===== src/rtl/pipe_pkg.sv =====
// pipe_pkg: shared state encoding and constants for the pipeline hazard/halt control
package pipe_pkg;
  typedef enum logic [1:0] {
    RUN   = 2'd0,
    DRAIN = 2'd1,
    HALT  = 2'd2
  } state_t;
  localparam logic [4:0] REG_ZERO = 5'd0;
  localparam int DEF_DRAIN_CYCLES = 3;
endpackage


===== src/rtl/load_use_detect.sv =====
// load_use_detect: flags a load in EX whose destination is read by the instruction in ID
module load_use_detect
  import pipe_pkg::*;
(
  input  logic [4:0] id_rs,
  input  logic [4:0] id_rt,
  input  logic       id_uses_rt,
  input  logic       ex_mem_read,
  input  logic [4:0] ex_rt,
  output logic       lu
);
  assign lu = ex_mem_read && (ex_rt != REG_ZERO) &&
              ((ex_rt == id_rs) || (id_uses_rt && (ex_rt == id_rt)));
endmodule


===== src/rtl/pipe_hazard_ctrl.sv =====
// pipe_hazard_ctrl: load-use stall, branch flush and end-of-program drain/halt sequencing
module pipe_hazard_ctrl
  import pipe_pkg::*;
#(
  parameter int DRAIN_CYCLES = DEF_DRAIN_CYCLES,
  parameter int CNT_W        = 16
) (
  input  logic             clk,
  input  logic             rst_n,
  input  logic [4:0]       id_rs,
  input  logic [4:0]       id_rt,
  input  logic             id_uses_rt,
  input  logic             ex_mem_read,
  input  logic [4:0]       ex_rt,
  input  logic             ex_fin,
  input  logic             mem_branch_taken,
  output logic             pc_write,
  output logic             if_id_write,
  output logic             id_ex_bubble,
  output logic             if_id_flush,
  output logic             id_ex_flush,
  output logic             ex_mem_flush,
  output logic             halted,
  output logic [CNT_W-1:0] stall_cnt,
  output logic [CNT_W-1:0] flush_cnt
);
  localparam int DW = (DRAIN_CYCLES > 1) ? $clog2(DRAIN_CYCLES) : 1;
  state_t        st, st_nx;
  logic [DW-1:0] dcnt, dcnt_nx;
  logic          lu, stall_inc, flush_inc, flush_all, freeze;
  load_use_detect u_lu (
    .id_rs      (id_rs),
    .id_rt      (id_rt),
    .id_uses_rt (id_uses_rt),
    .ex_mem_read(ex_mem_read),
    .ex_rt      (ex_rt),
    .lu         (lu)
  );
  // Mealy next-state and control; reset forces no-event outputs, illegal encoding acts as HALT
  always_comb begin
    st_nx     = st;
    dcnt_nx   = dcnt;
    stall_inc = 1'b0;
    flush_inc = 1'b0;
    flush_all = 1'b0;
    freeze    = 1'b0;
    halted    = 1'b0;
    if (!rst_n) begin
      st_nx = RUN;
    end else if (st == RUN) begin
      if (mem_branch_taken) begin
        flush_all = 1'b1;
        flush_inc = 1'b1;
      end else if (ex_fin) begin
        freeze    = 1'b1;
        stall_inc = lu;
        st_nx     = DRAIN;
        dcnt_nx   = DW'(DRAIN_CYCLES - 1);
      end else if (lu) begin
        freeze    = 1'b1;
        stall_inc = 1'b1;
      end
    end else if (st == DRAIN) begin
      if (mem_branch_taken) begin
        flush_all = 1'b1;
        flush_inc = 1'b1;
        st_nx     = RUN;
      end else begin
        freeze  = 1'b1;
        st_nx   = (dcnt == '0) ? HALT : DRAIN;
        dcnt_nx = (dcnt == '0) ? dcnt : dcnt - DW'(1);
      end
    end else begin
      freeze = 1'b1;
      halted = 1'b1;
      st_nx  = HALT;
    end
  end
  assign pc_write     = !freeze;
  assign if_id_write  = !freeze;
  assign id_ex_bubble = freeze;
  assign if_id_flush  = flush_all;
  assign id_ex_flush  = flush_all;
  assign ex_mem_flush = flush_all;
  // State, drain countdown and saturating performance counters
  always_ff @(posedge clk or negedge rst_n) begin
    if (!rst_n) begin
      st        <= RUN;
      dcnt      <= '0;
      stall_cnt <= '0;
      flush_cnt <= '0;
    end else begin
      st   <= st_nx;
      dcnt <= dcnt_nx;
      if (stall_inc && !(&stall_cnt)) stall_cnt <= stall_cnt + CNT_W'(1);
      if (flush_inc && !(&flush_cnt)) flush_cnt <= flush_cnt + CNT_W'(1);
    end
  end
endmodule


===== config.mk =====
export PLATFORM = ihp-sg13g2
export DESIGN_NAME = pipe_hazard_ctrl
export DESIGN_NICKNAME = d
export VERILOG_FILES = /design/src/rtl/pipe_pkg.sv /design/src/rtl/load_use_detect.sv /design/src/rtl/pipe_hazard_ctrl.sv
export SDC_FILE = /design/constraint.sdc
export NUM_CORES = 1
export LEC_CHECK = 0
export ABC_AREA = 1
export BUFFER_PORTS_ARGS = -buffer_cell sg13g2_buf_2
export CORE_UTILIZATION = 32
export CTS_BUF_LIST = sg13g2_buf_4
export DETAILED_ROUTE_END_ITERATION = 16
export HOLD_SLACK_MARGIN = 0.15
export PLACE_DENSITY = 0.63
export SLEW_MARGIN = 20
export SYNTH_ARGS = -nofsm -noshare
export SYNTH_HDL_FRONTEND = slang
export SYNTH_HIERARCHICAL = 1
export SYNTH_SLANG_ARGS = --single-unit

===== constraint.sdc =====
create_clock -name clk -period 5.4 [get_ports clk]
set_input_delay 0.27 -clock clk [delete_from_list [all_inputs] [get_ports clk]]
set_output_delay 0.27 -clock clk [all_outputs]
set_load 0.03 [all_outputs]

===== ihp-sg13g2_excerpts/config.mk =====
# From ihp-sg13g2/config.mk (excerpt)
# The design's config.mk overrides what is set with ?=.
export DONT_USE_CELLS += \
sg13g2_lgcp_1 \
sg13g2_sighold \
sg13g2_slgcp_1 \
sg13g2_dfrbp_2
export CORE_MARGIN ?= 17.5
export PLACE_DENSITY ?= 0.65
export MIN_ROUTING_LAYER    ?= Metal2
export MAX_ROUTING_LAYER    ?= Metal5

===== ihp-sg13g2_excerpts/tech.lef =====
# From ihp-sg13g2/lef/sg13g2_tech.lef (excerpt)
LAYER Metal2
  TYPE ROUTING ;
  DIRECTION VERTICAL ;
  PITCH 0.48 ;
  WIDTH 0.20 ;
END Metal2
LAYER Metal3
  TYPE ROUTING ;
  DIRECTION HORIZONTAL ;
  PITCH 0.42 ;
  WIDTH 0.20 ;
END Metal3
LAYER Metal4
  TYPE ROUTING ;
  DIRECTION VERTICAL ;
  PITCH 0.48 ;
  WIDTH 0.20 ;
END Metal4
LAYER Metal5
  TYPE ROUTING ;
  DIRECTION HORIZONTAL ;
  PITCH 0.42 ;
  WIDTH 0.20 ;
END Metal5
# From ihp-sg13g2/lef/sg13g2_stdcell.lef (excerpt)
SITE CoreSite
  CLASS CORE ;
  SIZE 0.48 BY 3.78 ;
END CoreSite

===== ihp-sg13g2_excerpts/setRC.tcl =====
# From ihp-sg13g2/setRC.tcl (excerpt)
# kohm/um and pF/um, for estimates until the routed wires are extracted.
set_layer_rc -layer Metal2 -resistance 2.53519E-03 -capacitance 1.69121E-04
set_layer_rc -layer Metal3 -resistance 1.54329E-03 -capacitance 1.82832E-04
set_layer_rc -layer Metal4 -resistance 6.31424E-04 -capacitance 1.66454E-04
set_layer_rc -layer Metal5 -resistance 6.84051E-04 -capacitance 8.57431E-05
set_wire_rc -signal -resistance 2.07259E-03 -capacitance 1.73072E-04
set_wire_rc -clock -resistance 2.48603E-03 -capacitance 1.44812E-04

===== ihp-sg13g2_excerpts/cells.lib =====
/* Parts of the Liberty data used for synthesis and timing (excerpt, values as in the source). It
   holds, for a selection of cell families, the type with the most instances after synthesis of the
   first run. It also covers part of the worst setup path after layout of the first run. Some of
   that path's arcs have their delay table, with only the index points near the path's slews and
   loads. Everything else is left out. */
/* ihp-sg13g2/lib/sg13g2_stdcell_typ_1p20V_25C.lib */
library (sg13g2_stdcell_typ_1p20V_25C) {
  delay_model : table_lookup;
  capacitive_load_unit (1,pf);
  leakage_power_unit : "1pW";
  time_unit : "1ns";
  voltage_unit : "1V";
  nom_temperature : 25;
  nom_voltage : 1.2;
  operating_conditions (sg13g2_stdcell_typ_1p20V_25C) {
    process : 1;
    temperature : 25;
    voltage : 1.2;
  }
  lu_table_template (TIMING_DELAY_7x7ds1) {
    variable_1 : input_net_transition;
    variable_2 : total_output_net_capacitance;
  }
  cell (sg13g2_buf_1) {
    area : 7.2576;
    pin (X) {
      direction : "output";
      function : "A";
      timing () {
        related_pin : "A";
        timing_sense : positive_unate;
        timing_type : combinational;
        cell_rise (TIMING_DELAY_7x7ds1) {
          index_1 ("0.0186, 0.0966, 0.174, 0.3294");
          index_2 ("0.0234, 0.039, 0.0648");
          values ( \
            "0.115315, 0.158891, 0.230819", \
            "0.149228, 0.192875, 0.26469", \
            "0.170779, 0.214343, 0.286279", \
            "0.202704, 0.246186, 0.317797" \
          );
        }
      }
    }
    pin (A) {
      direction : "input";
      capacitance : 0.00226339;
      rise_capacitance : 0.00229273;
      fall_capacitance : 0.00223405;
    }
  }
  cell (sg13g2_dfrbpq_1) {
    area : 48.9888;
    cell_leakage_power : 510.516;
    pin (Q) {
      direction : "output";
      function : "IQ";
      timing () {
        related_pin : "CLK";
        timing_sense : non_unate;
        timing_type : rising_edge;
        cell_rise (TIMING_DELAY_7x7ds1) {
          index_1 ("0.0186, 0.0966, 0.174");
          index_2 ("0.001, 0.0234, 0.039, 0.0648");
          values ( \
            "0.156312, 0.221556, 0.264872, 0.336742", \
            "0.193883, 0.259702, 0.303134, 0.374646", \
            "0.219552, 0.28525, 0.328671, 0.400172" \
          );
        }
      }
    }
    pin (CLK) {
      direction : "input";
      capacitance : 0.00276968;
      rise_capacitance : 0.00296935;
      fall_capacitance : 0.00253673;
    }
    pin (D) {
      direction : "input";
      capacitance : 0.00141962;
      rise_capacitance : 0.00140953;
      fall_capacitance : 0.00142972;
    }
    pin (RESET_B) {
      direction : "input";
      capacitance : 0.00508666;
      rise_capacitance : 0.00509659;
      fall_capacitance : 0.00507838;
    }
    ff (IQ,IQN) {
      clear : "RESET_B'";
      clocked_on : "CLK";
      next_state : "D";
    }
  }
  cell (sg13g2_inv_1) {
    area : 5.4432;
    cell_leakage_power : 63.0032;
    pin (Y) {
      direction : "output";
      function : "!(A)";
    }
    pin (A) {
      direction : "input";
      capacitance : 0.00286745;
      rise_capacitance : 0.0029192;
      fall_capacitance : 0.00281571;
    }
  }
  cell (sg13g2_nand2_1) {
    area : 7.2576;
    cell_leakage_power : 81.2456;
    pin (Y) {
      direction : "output";
      function : "!(A*B)";
      timing () {
        related_pin : "A";
        timing_sense : negative_unate;
        timing_type : combinational;
        cell_fall (TIMING_DELAY_7x7ds1) {
          index_1 ("0.174, 0.3294");
          index_2 ("0.001, 0.0234, 0.039");
          values ( \
            "0.0657727, 0.201198, 0.27019", \
            "0.083334, 0.257155, 0.338092" \
          );
        }
      }
    }
    pin (A) {
      direction : "input";
      capacitance : 0.00288593;
      rise_capacitance : 0.00292764;
      fall_capacitance : 0.00284422;
    }
    pin (B) {
      direction : "input";
      capacitance : 0.00297812;
      rise_capacitance : 0.00309603;
      fall_capacitance : 0.0028602;
    }
  }
  cell (sg13g2_nor3_2) {
    area : 16.3296;
    pin (Y) {
      direction : "output";
      function : "!(A+B+C)";
      timing () {
        related_pin : "C";
        timing_sense : negative_unate;
        timing_type : combinational;
        cell_rise (TIMING_DELAY_7x7ds1) {
          index_1 ("0.0186, 0.0966, 0.174, 0.3294");
          index_2 ("0.001, 0.0468");
          values ( \
            "0.0462979, 0.253526", \
            "0.0695274, 0.282839", \
            "0.0837911, 0.313448", \
            "0.103388, 0.372808" \
          );
        }
      }
    }
    pin (A) {
      direction : "input";
      capacitance : 0.00575969;
      rise_capacitance : 0.00569391;
      fall_capacitance : 0.00582547;
    }
    pin (B) {
      direction : "input";
      capacitance : 0.0057518;
      rise_capacitance : 0.00575015;
      fall_capacitance : 0.00575344;
    }
    pin (C) {
      direction : "input";
      capacitance : 0.00557185;
      rise_capacitance : 0.00574315;
      fall_capacitance : 0.00540054;
    }
  }
}

# ---- The excerpt's cells in the synthesized netlist of the first run
# lib_cell count area_um2
set synth_cells_by_type {}
lappend synth_cells_by_type {nand2_1 63 457.2}
lappend synth_cells_by_type {dfrbpq_1 36 1763.6}
lappend synth_cells_by_type {inv_1 30 163.3}
lappend synth_cells_by_type {buf_1 6 43.5}
lappend synth_cells_by_type {nor3_2 5 81.6}
lappend synth_cells_by_type {{other types (18)} 138 1397.1}
lappend synth_cells_by_type {total 278 3906.4}

# ---- Worst setup path after layout of the first run, arc by arc
# With extracted wires. A load is pins plus wire; the timer also models wire resistance, so a delay can differ from the table's value at that load.
dict set report layout_launch {
  path_kind {register to register}
  launch_clock_arrival_ns 0.2286
}
# lib_cell pins edge_in_out wire_delay_in_ns input_transition_ns fanout output_load_pF arc_delay_ns t_out_ns
set layout_arcs {}
lappend layout_arcs {dfrbpq_1 {CLK to Q} {rise to rise} 0.0000 0.0434 5 0.0246 0.2368 0.4654}
lappend layout_arcs {nand2_2 {A to Y} {rise to fall} 0.0002 0.1056 3 0.0165 0.0919 0.5575}
lappend layout_arcs {nor3_2 {C to Y} {fall to rise} 0.0002 0.0717 5 0.0222 0.1600 0.7176}
lappend layout_arcs {nand4_1 {A to Y} {rise to fall} 0.0002 0.1720 3 0.0168 0.2431 0.9610}
lappend layout_arcs {nor3_2 {C to Y} {fall to rise} 0.0002 0.2259 4 0.0184 0.1824 1.1436}
lappend layout_arcs {nand3_1 {A to Y} {rise to fall} 0.0001 0.1687 4 0.0186 0.2146 1.3583}
lappend layout_arcs {nor3_2 {C to Y} {fall to rise} 0.0002 0.1909 6 0.0222 0.1939 1.5525}
lappend layout_arcs {nand3_1 {A to Y} {rise to fall} 0.0002 0.1854 7 0.0313 0.3049 1.8576}
lappend layout_arcs {nand2_2 {A to Y} {fall to rise} 0.0002 0.2833 7 0.0358 0.1650 2.0228}
lappend layout_arcs {buf_1 {A to X} {rise to rise} 0.0002 0.1403 8 0.0536 0.2450 2.2680}
lappend layout_arcs {nand2_1 {A to Y} {rise to fall} 0.0002 0.2228 1 0.0040 0.0911 2.3593}
lappend layout_arcs {nand2_1 {A to Y} {fall to rise} 0.0000 0.0674 1 0.0017 0.0384 2.3977}
dict set report layout_path_end {
  arrival_ns 2.3977
  required_ns 5.5154
  slack_ns 3.1177
}

==> results.txt, run 1 <==
Vias in the first global route -> 1985
Clock sink total -> 36
GRT Total Usage -> 5.08%
Yosys reg bits -> 36
R2R depth -> 11
Layout cell share with drive strength beyond 1 -> 26.2%
Metal3 routed WL -> 3400 um
Tap cells -> 0
DR vias -> 1863
# setup viols final -> 0
Layout area overhead -> 18.0%
Post_cts resized -> 0
Hold-fix buffers at CTS -> 0
Normalized max-slew margin -> 79.2%
Crit start category -> flop
Row count -> 28
Clock Path Buffers -> 2
CP endpoint kind -> flop
Worst Hold Launch -> mem_branch_taken
Slowest-stage cell, CP -> nand3_1
Syn Nets -> 299
Top delay family on crit path -> simple AND/OR/NAND/NOR gates
TritonCTS buffer count -> 9
Per-cell routed wire length -> 20.8 um
WHS Endpoint -> st[1]
Final core occ -> 39.6%
Max Slew Vio Count -> 0
Post-CTS setup buffer count -> 0
Cell variety after synth -> 23
Sequential standard cell area -> 0.00176 mm^2
Placed cell area -> 0.00446 mm^2
Clk root buf -> buf_4
Mapped Avg Cell Area -> 14.1 um^2
Max incr delay on CP -> 0.30 ns
Hold WS -> 0.252 ns
Port Buffers -> 59
Complex-gate fraction of the synthesized area -> 4.60%
Most used cell, CP -> nor3_2
Hold Path Class -> input pin to flop
Max Cap Viol -> 0
Xor/xnor share of the synthesized area -> 7.80%
Tmin final -> 2.28 ns
Gpl congestion -> 0.564
Top Metal Used -> Metal4
Endpoints failing hold -> 0
Mapped Area -> 0.00391 mm^2
Vias per cell -> 5.25
Most frequent cells in the layout -> nand2_1 (63), buf_2 (59), nand3_1 (37)
Metal2 wire length -> 3920 um
Detailed-route DRC error count -> 0
Worst path cell trace -> nand2_2 > nor3_2 > nand4_1 > nor3_2 > nand3_1 > nor3_2 > nand3_1 > nand2_2 > buf_1 > nand2_1 > nand2_1
Worst Tran Pin Value -> 0.522 ns
Critical path fanouts, max -> 8
Cells after Synth -> 278
Simple-gate share of the synthesized area -> 35.7%
YS warnings -> 4
Max-fanout violation count -> 0
Max Freq -> 0.438 GHz
Die Wd -> 145 um
R2r endpoint -> flush_cnt[3]
Die ar. -> 0.0212 mm^2
CP Class -> flop to flop
First-pass GRT wire length -> 12200 um
Drt first-iter violations -> 106
Antenna Nets Post-Route -> 0
Pwr per Cell Area -> 135 mW/mm^2
Initial Util -> 33.6%
Overflow after GRT -> 0
H-tree depth -> 3
Fillers -> 762
Register area share after synthesis -> 45.1%
Status -> finished, final reports clean
Peak VDD IR -> 1040 uV
Fraction of synthesized area in multiplexers -> 0%
Final setup TNS -> 0 ns
Clk_skew -> 0.00612 ns
Routed WL -> 7370 um
Lkg Pwr -> 454 nW
Final net count -> 374
Ant diodes -> 0
Main combinational cell family by area after synthesis -> simple AND/OR/NAND/NOR gates
CTS tree -> done
Core box area -> 0.0116 mm^2
Metal4 WL -> 56 um
Reg2reg setup slack -> 3.12 ns
Required time of the worst setup path -> 5.52 ns
Final Cycle Share -> 42.3%
WP data arrival -> 2.40 ns
Post-route cell area -> 0.00461 mm^2
Clock transition at path regs -> 0.04 ns
Initial antenna violation count -> 0
Multi-input logic area -> 0.00188 mm^2
Buf/Inv on CP -> 1
Largest net degree at the start of global routing -> 9
RSZ-0062 raised after global routing -> false
Critical register-to-register path startpoint -> flush_cnt[0]
Drt first pass iters -> 4
Later-pin clock latency in the skew report -> 0.23 ns
Total power -> 0.000623 W
Die Y -> 145 um
Worst hold stages -> 4
Commonest non-fill, non-tap cell in the layout -> nand2_1
I/O pin total -> 60
HPWL Detailed -> 5850 um
==> Yosys cell counts (all sizes together) <==
cell type / instances / area (um^2)
inv: 32 / 178
nor2: 17 / 123
nand3: 37 / 336
a21oi: 8 / 78.0
buf: 9 / 85.3
nor3: 9 / 118
nand2b: 5 / 45.4
nand4: 3 / 32.7
nand3b: 1 / 12.7
dfrbpq: 36 / 1760
nand2: 78 / 621
nor2b: 11 / 107
xor2: 10 / 145
a22oi: 1 / 10.8
o21ai: 10 / 90.7
xnor2: 11 / 160
==> final cells by class <==
| cell class | instances | share of cell area (%) |
|---|---|---|
| clock buffers | 9 | 2.83 |
| clock inverters | 4 | 0.472 |
| inverters | 32 | 3.86 |
| multi-input cells | 201 | 40.8 |
| flip-flops and latches | 36 | 38.3 |
| repair buffers | 73 | 13.8 |
==> report_power, final <==
group / switching (W) / internal (W) / total (W)
combinational: 0.0000546 / 0.0000361 / 0.0000907
sequential: 0.0000163 / 0.000388 / 0.000405
clock: 0.0000640 / 0.0000632 / 0.000128
total: 0.000135 / 0.000488 / 0.000623
==> cells by family (layout without fill, tap and decap cells) <==
group | Yosys count | after routing
flip-flops | 36 | 36
buffers and inverters | 41 | 118
XOR/XNOR | 21 | 21
AO/OA/AOI/OAI | 19 | 19
AND/OR/NAND/NOR | 161 | 161
==> sequential cells by signal, summed over array words and instances, names as in the netlist <==
signal / cells
stall_cnt: 16
dcnt: 2
st: 2
flush_cnt: 16
==> worst reg2reg max path, delay by kind of cell (launching register included) <==
family,cells,stage delay [ns]
and+or+nand+nor,10,1.68
buffers and inverters,1,0.25
DFF,1,0.24
==> per-stage QoR <==
stage | setup slack (ns) | std cells
floorplan | 3.58 | 278
global placement | 3.21 | 342
detailed placement | 3.10 | 342
CTS | 3.09 | 355
global route | 2.83 | 355
finish | 3.12 | 355
==> worst max-delay path by stage <==
stage / from / end / slack, ns / depth (start not counted)
final: flush_cnt[0] / flush_cnt[3] / 3.12 / 11
after global routing: flush_cnt[0] / flush_cnt[3] / 2.83 / 11
after CTS: flush_cnt[0] / flush_cnt[3] / 3.09 / 11
after detailed placement: flush_cnt[0] / flush_cnt[3] / 3.10 / 11
after global placement: stall_cnt[0] / stall_cnt[10] / 3.21 / 11
after floorplan: flush_cnt[0] / flush_cnt[4] / 3.58 / 11
==> routing by layer <==
metal,vias to the layer above,global-route usage [%]
Metal5,-,0
Metal3,13,8.05
Metal2,791,12.8
Metal1,1059,-
Metal4,0,0
Note: power is estimated with default switching activity, not from simulation.
==> inputs of run 2 (changes only) <==
==> constraint.sdc (replaced) <==
create_clock -name clk -period 2.25 [get_ports clk]
set_input_delay 0.1125 -clock clk [delete_from_list [all_inputs] [get_ports clk]]
set_output_delay 0.1125 -clock clk [all_outputs]
set_load 0.03 [all_outputs]
==> run 2 against run 1 <==
Sequential share of layout area decreased by 0.68 points; clock power increased by 140%; flip-flop and latch count unchanged; register-to-register slack got worse by 2.8 ns; final cell count increased by 2.5%; clock skew about the same; largest power group unchanged; via count increased by 1.9%; wire length decreased by 3.5%; setup slack got worse by 2.8 ns; critical endpoint is now flush_cnt[2]; hold slack got worse by 0.038 ns; largest cell class unchanged; fmax increased by 16%; utilization increased by 0.72 points.
==> results.txt, run 2 (same netlist as run 1, synthesis figures left out) <==
Gpl congestion -> 0.567 (was 0.564)
Final setup TNS -> 0 ns (unchanged)
Fillers -> 765 (was 762)
Max Slew Vio Count -> 0 (unchanged)
# setup viols final -> 0 (unchanged)
Placed cell area -> 0.00449 mm^2 (was 0.00446 mm^2)
Clock Path Buffers -> 2 (unchanged)
Critical path fanouts, max -> 8 (unchanged)
TritonCTS buffer count -> 9 (unchanged)
WP data arrival -> 2.08 ns (was 2.40 ns)
Max-fanout violation count -> 0 (unchanged)
Metal4 WL -> 47 um (was 56 um)
Endpoints failing hold -> 0 (unchanged)
HPWL Detailed -> 5600 um (was 5850 um)
Overflow after GRT -> 0 (unchanged)
Detailed-route DRC error count -> 0 (unchanged)
Metal3 routed WL -> 3310 um (was 3400 um)
Routed WL -> 7110 um (was 7370 um)
Internal power -> 0.00117 W (was 0.000488 W)
Metal2 wire length -> 3760 um (was 3920 um)
R2R depth -> 11 (unchanged)
Max incr delay on CP -> 0.24 ns (was 0.30 ns)
Logic gate share of total power -> 14.6% (about the same)
Initial antenna violation count -> 0 (unchanged)
Required time of the worst setup path -> 2.36 ns (was 5.52 ns)
CTS tree -> done (unchanged)
Max Cap Viol -> 0 (unchanged)
Layout cell share with drive strength beyond 1 -> 25.5% (was 26.2%)
Top Metal Used -> Metal4 (unchanged)
Die Wd -> 145 um (unchanged)
Port Buffers -> 59 (unchanged)
Clock group share of total power -> 20.3% (was 20.5%)
Clk root buf -> buf_4 (unchanged)
Worst hold stages -> 4 (unchanged)
Lkg Pwr -> 449 nW (was 454 nW)
Largest net degree at the start of global routing -> 9 (unchanged)
Die ar. -> 0.0212 mm^2 (unchanged)
Drt first pass iters -> 4 (unchanged)
RSZ-0062 raised after global routing -> false (unchanged)
Critical register-to-register path startpoint -> flush_cnt[0] (unchanged)
Die Y -> 145 um (unchanged)
Reg2reg setup slack -> 0.29 ns (was 3.12 ns)
Initial Util -> 33.6% (unchanged)
Slowest-stage cell, CP -> dfrbpq_1 (was nand3_1)
Top flop regs -> flush_cnt x16, stall_cnt x16 (unchanged)
Post_cts resized -> 0 (unchanged)
Tap cells -> 0 (unchanged)
Drt first-iter violations -> 61 (was 106)
Later-pin clock latency in the skew report -> 0.23 ns (about the same)
Antenna Nets Post-Route -> 0 (unchanged)
R2r endpoint -> flush_cnt[2] (was flush_cnt[3])
DR vias -> 1899 (was 1863)
H-tree depth -> 3 (unchanged)
Final net count -> 383 (was 374)
Final Cycle Share -> 87.3% (was 42.3%)
Reg power frac -> 65.1% (was 65.0%)
WHS Endpoint -> dcnt[0] (was st[1])
I/O pin total -> 60 (unchanged)
Worst Tran Pin Value -> 0.525 ns (was 0.522 ns)
CP Class -> flop to flop (unchanged)
Per-cell routed wire length -> 19.5 um (was 20.8 um)
Pwr per Cell Area -> 318 mW/mm^2 (was 135 mW/mm^2)
Ant diodes -> 0 (unchanged)
GRT Total Usage -> 4.85% (was 5.08%)
Commonest non-fill, non-tap cell in the layout -> nand2_1 (unchanged)
Sw Share -> 21.3% (was 21.7%)
Layout area overhead -> 20.2% (was 18.0%)
Status -> finished, final reports clean (unchanged)
Crit start category -> flop (unchanged)
Post-route cell area -> 0.00469 mm^2 (was 0.00461 mm^2)
First-pass GRT wire length -> 11600 um (was 12200 um)
Clk_skew -> 0.00638 ns (was 0.00612 ns)
Tmin final -> 1.96 ns (was 2.28 ns)
Core box area -> 0.0116 mm^2 (unchanged)
Vias in the first global route -> 1956 (was 1985)
CP endpoint kind -> flop (unchanged)
Hold Path Class -> input pin to flop (unchanged)
Clock sink total -> 36 (unchanged)
Clock transition at path regs -> 0.04 ns (about the same)
Peak VDD IR -> 2090 uV (was 1040 uV)
Row count -> 28 (unchanged)
Most frequent cells in the layout -> nand2_1 (63), buf_2 (59), nand3_1 (37) (unchanged)
Worst Hold Launch -> ex_fin (was mem_branch_taken)
NetSw -> 0.000318 W (was 0.000135 W)
Max Freq -> 0.509 GHz (was 0.438 GHz)
Normalized max-slew margin -> 79.1% (was 79.2%)
Worst path cell trace -> nand2_2 > nor3_2 > nand4_1 > nor3_2 > nand3_1 > nor3_2 > nand3_1 > buf_1 > buf_1 > nand3_1 > nand2_1 (was nand2_2 > nor3_2 > nand4_1 > nor3_2 > nand3_1 > nor3_2 > nand3_1 > nand2_2 > buf_1 > nand2_1 > nand2_1)
Vias per cell -> 5.22 (was 5.25)
-- run 2: power by group through the flow --
stage	logic (W)	clock network (W)	registers [W]
5_1_grt	0.000239	0.000345	0.000976
4_1_cts	0.000221	0.000314	0.000971
3_5_place_dp	0.000219	0	0.000981
3_3_place_gp	0.000217	0	0.000980
2_1_floorplan	0.000101	0	0.00102
6_report	0.000217	0.000303	0.000971
-- run 2: critical path: cells and delay by family (launching register included) --
family | cells | cell delay, ns
simple gates | 9 | 1.31
buf+inv | 2 | 0.31
flops | 1 | 0.24
-- run 2: worst max-delay path by stage --
stage,from,endpoint,slack (ns),depth (start not counted)
after floorplan,flush_cnt[0],flush_cnt[4],0.43,11
after global placement,flush_cnt[0],flush_cnt[2],0.20,11
after detailed placement,flush_cnt[0],flush_cnt[2],0.15,11
after CTS,flush_cnt[0],flush_cnt[2],0.14,11
after global routing,flush_cnt[0],flush_cnt[2],0.03,11
final,flush_cnt[0],flush_cnt[2],0.29,11
-- run 2: cell type report --
| cell class | count | area (um^2) | share of cell area, % |
|---|---|---|---|
| Inverter | 32 | 178 | 3.79 |
| Multi-Input combinational cell | 201 | 1880 | 40.0 |
| Sequential cell | 36 | 1760 | 37.6 |
| Timing Repair Buffer | 82 | 720 | 15.3 |
| Clock inverter | 4 | 21.8 | 0.464 |
| Clock buffer | 9 | 131 | 2.78 |
-- run 2: per-stage QoR --
| stage | instances | hold WS [ns] | util [%] | total power, W | worst slack (ns) |
|---|---|---|---|---|---|
| finish | 364 | 0.214 | 40.3 | 0.00149 | 0.286 |
| global route | 364 | 0.234 | 40.3 | 0.00156 | 0.0308 |
| CTS | 361 | 0.195 | 40.2 | 0.00151 | 0.144 |
| detailed placement | 346 | 0.284 | 38.6 | 0.00120 | 0.153 |
| global placement | 346 | 0.281 | 38.6 | 0.00120 | 0.201 |
| floorplan | 278 | 0.210 | - | 0.00112 | 0.426 |
-- run 2: repair_timing --
action                     4_1_cts  5_1_grt
hold endpoints to repair         1        0
hold buffers                     2        0
setup buffers                    0        3
setup endpoints to repair        0       13
-- run 2: per-layer routing --
| metal | GRT usage (%) | vias to the layer above |
|---|---|---|
| Metal1 | - | 1081 |
| Metal2 | 11.8 | 805 |
| Metal5 | 0 | - |
| Metal3 | 8.05 | 13 |
| Metal4 | 0 | 0 |
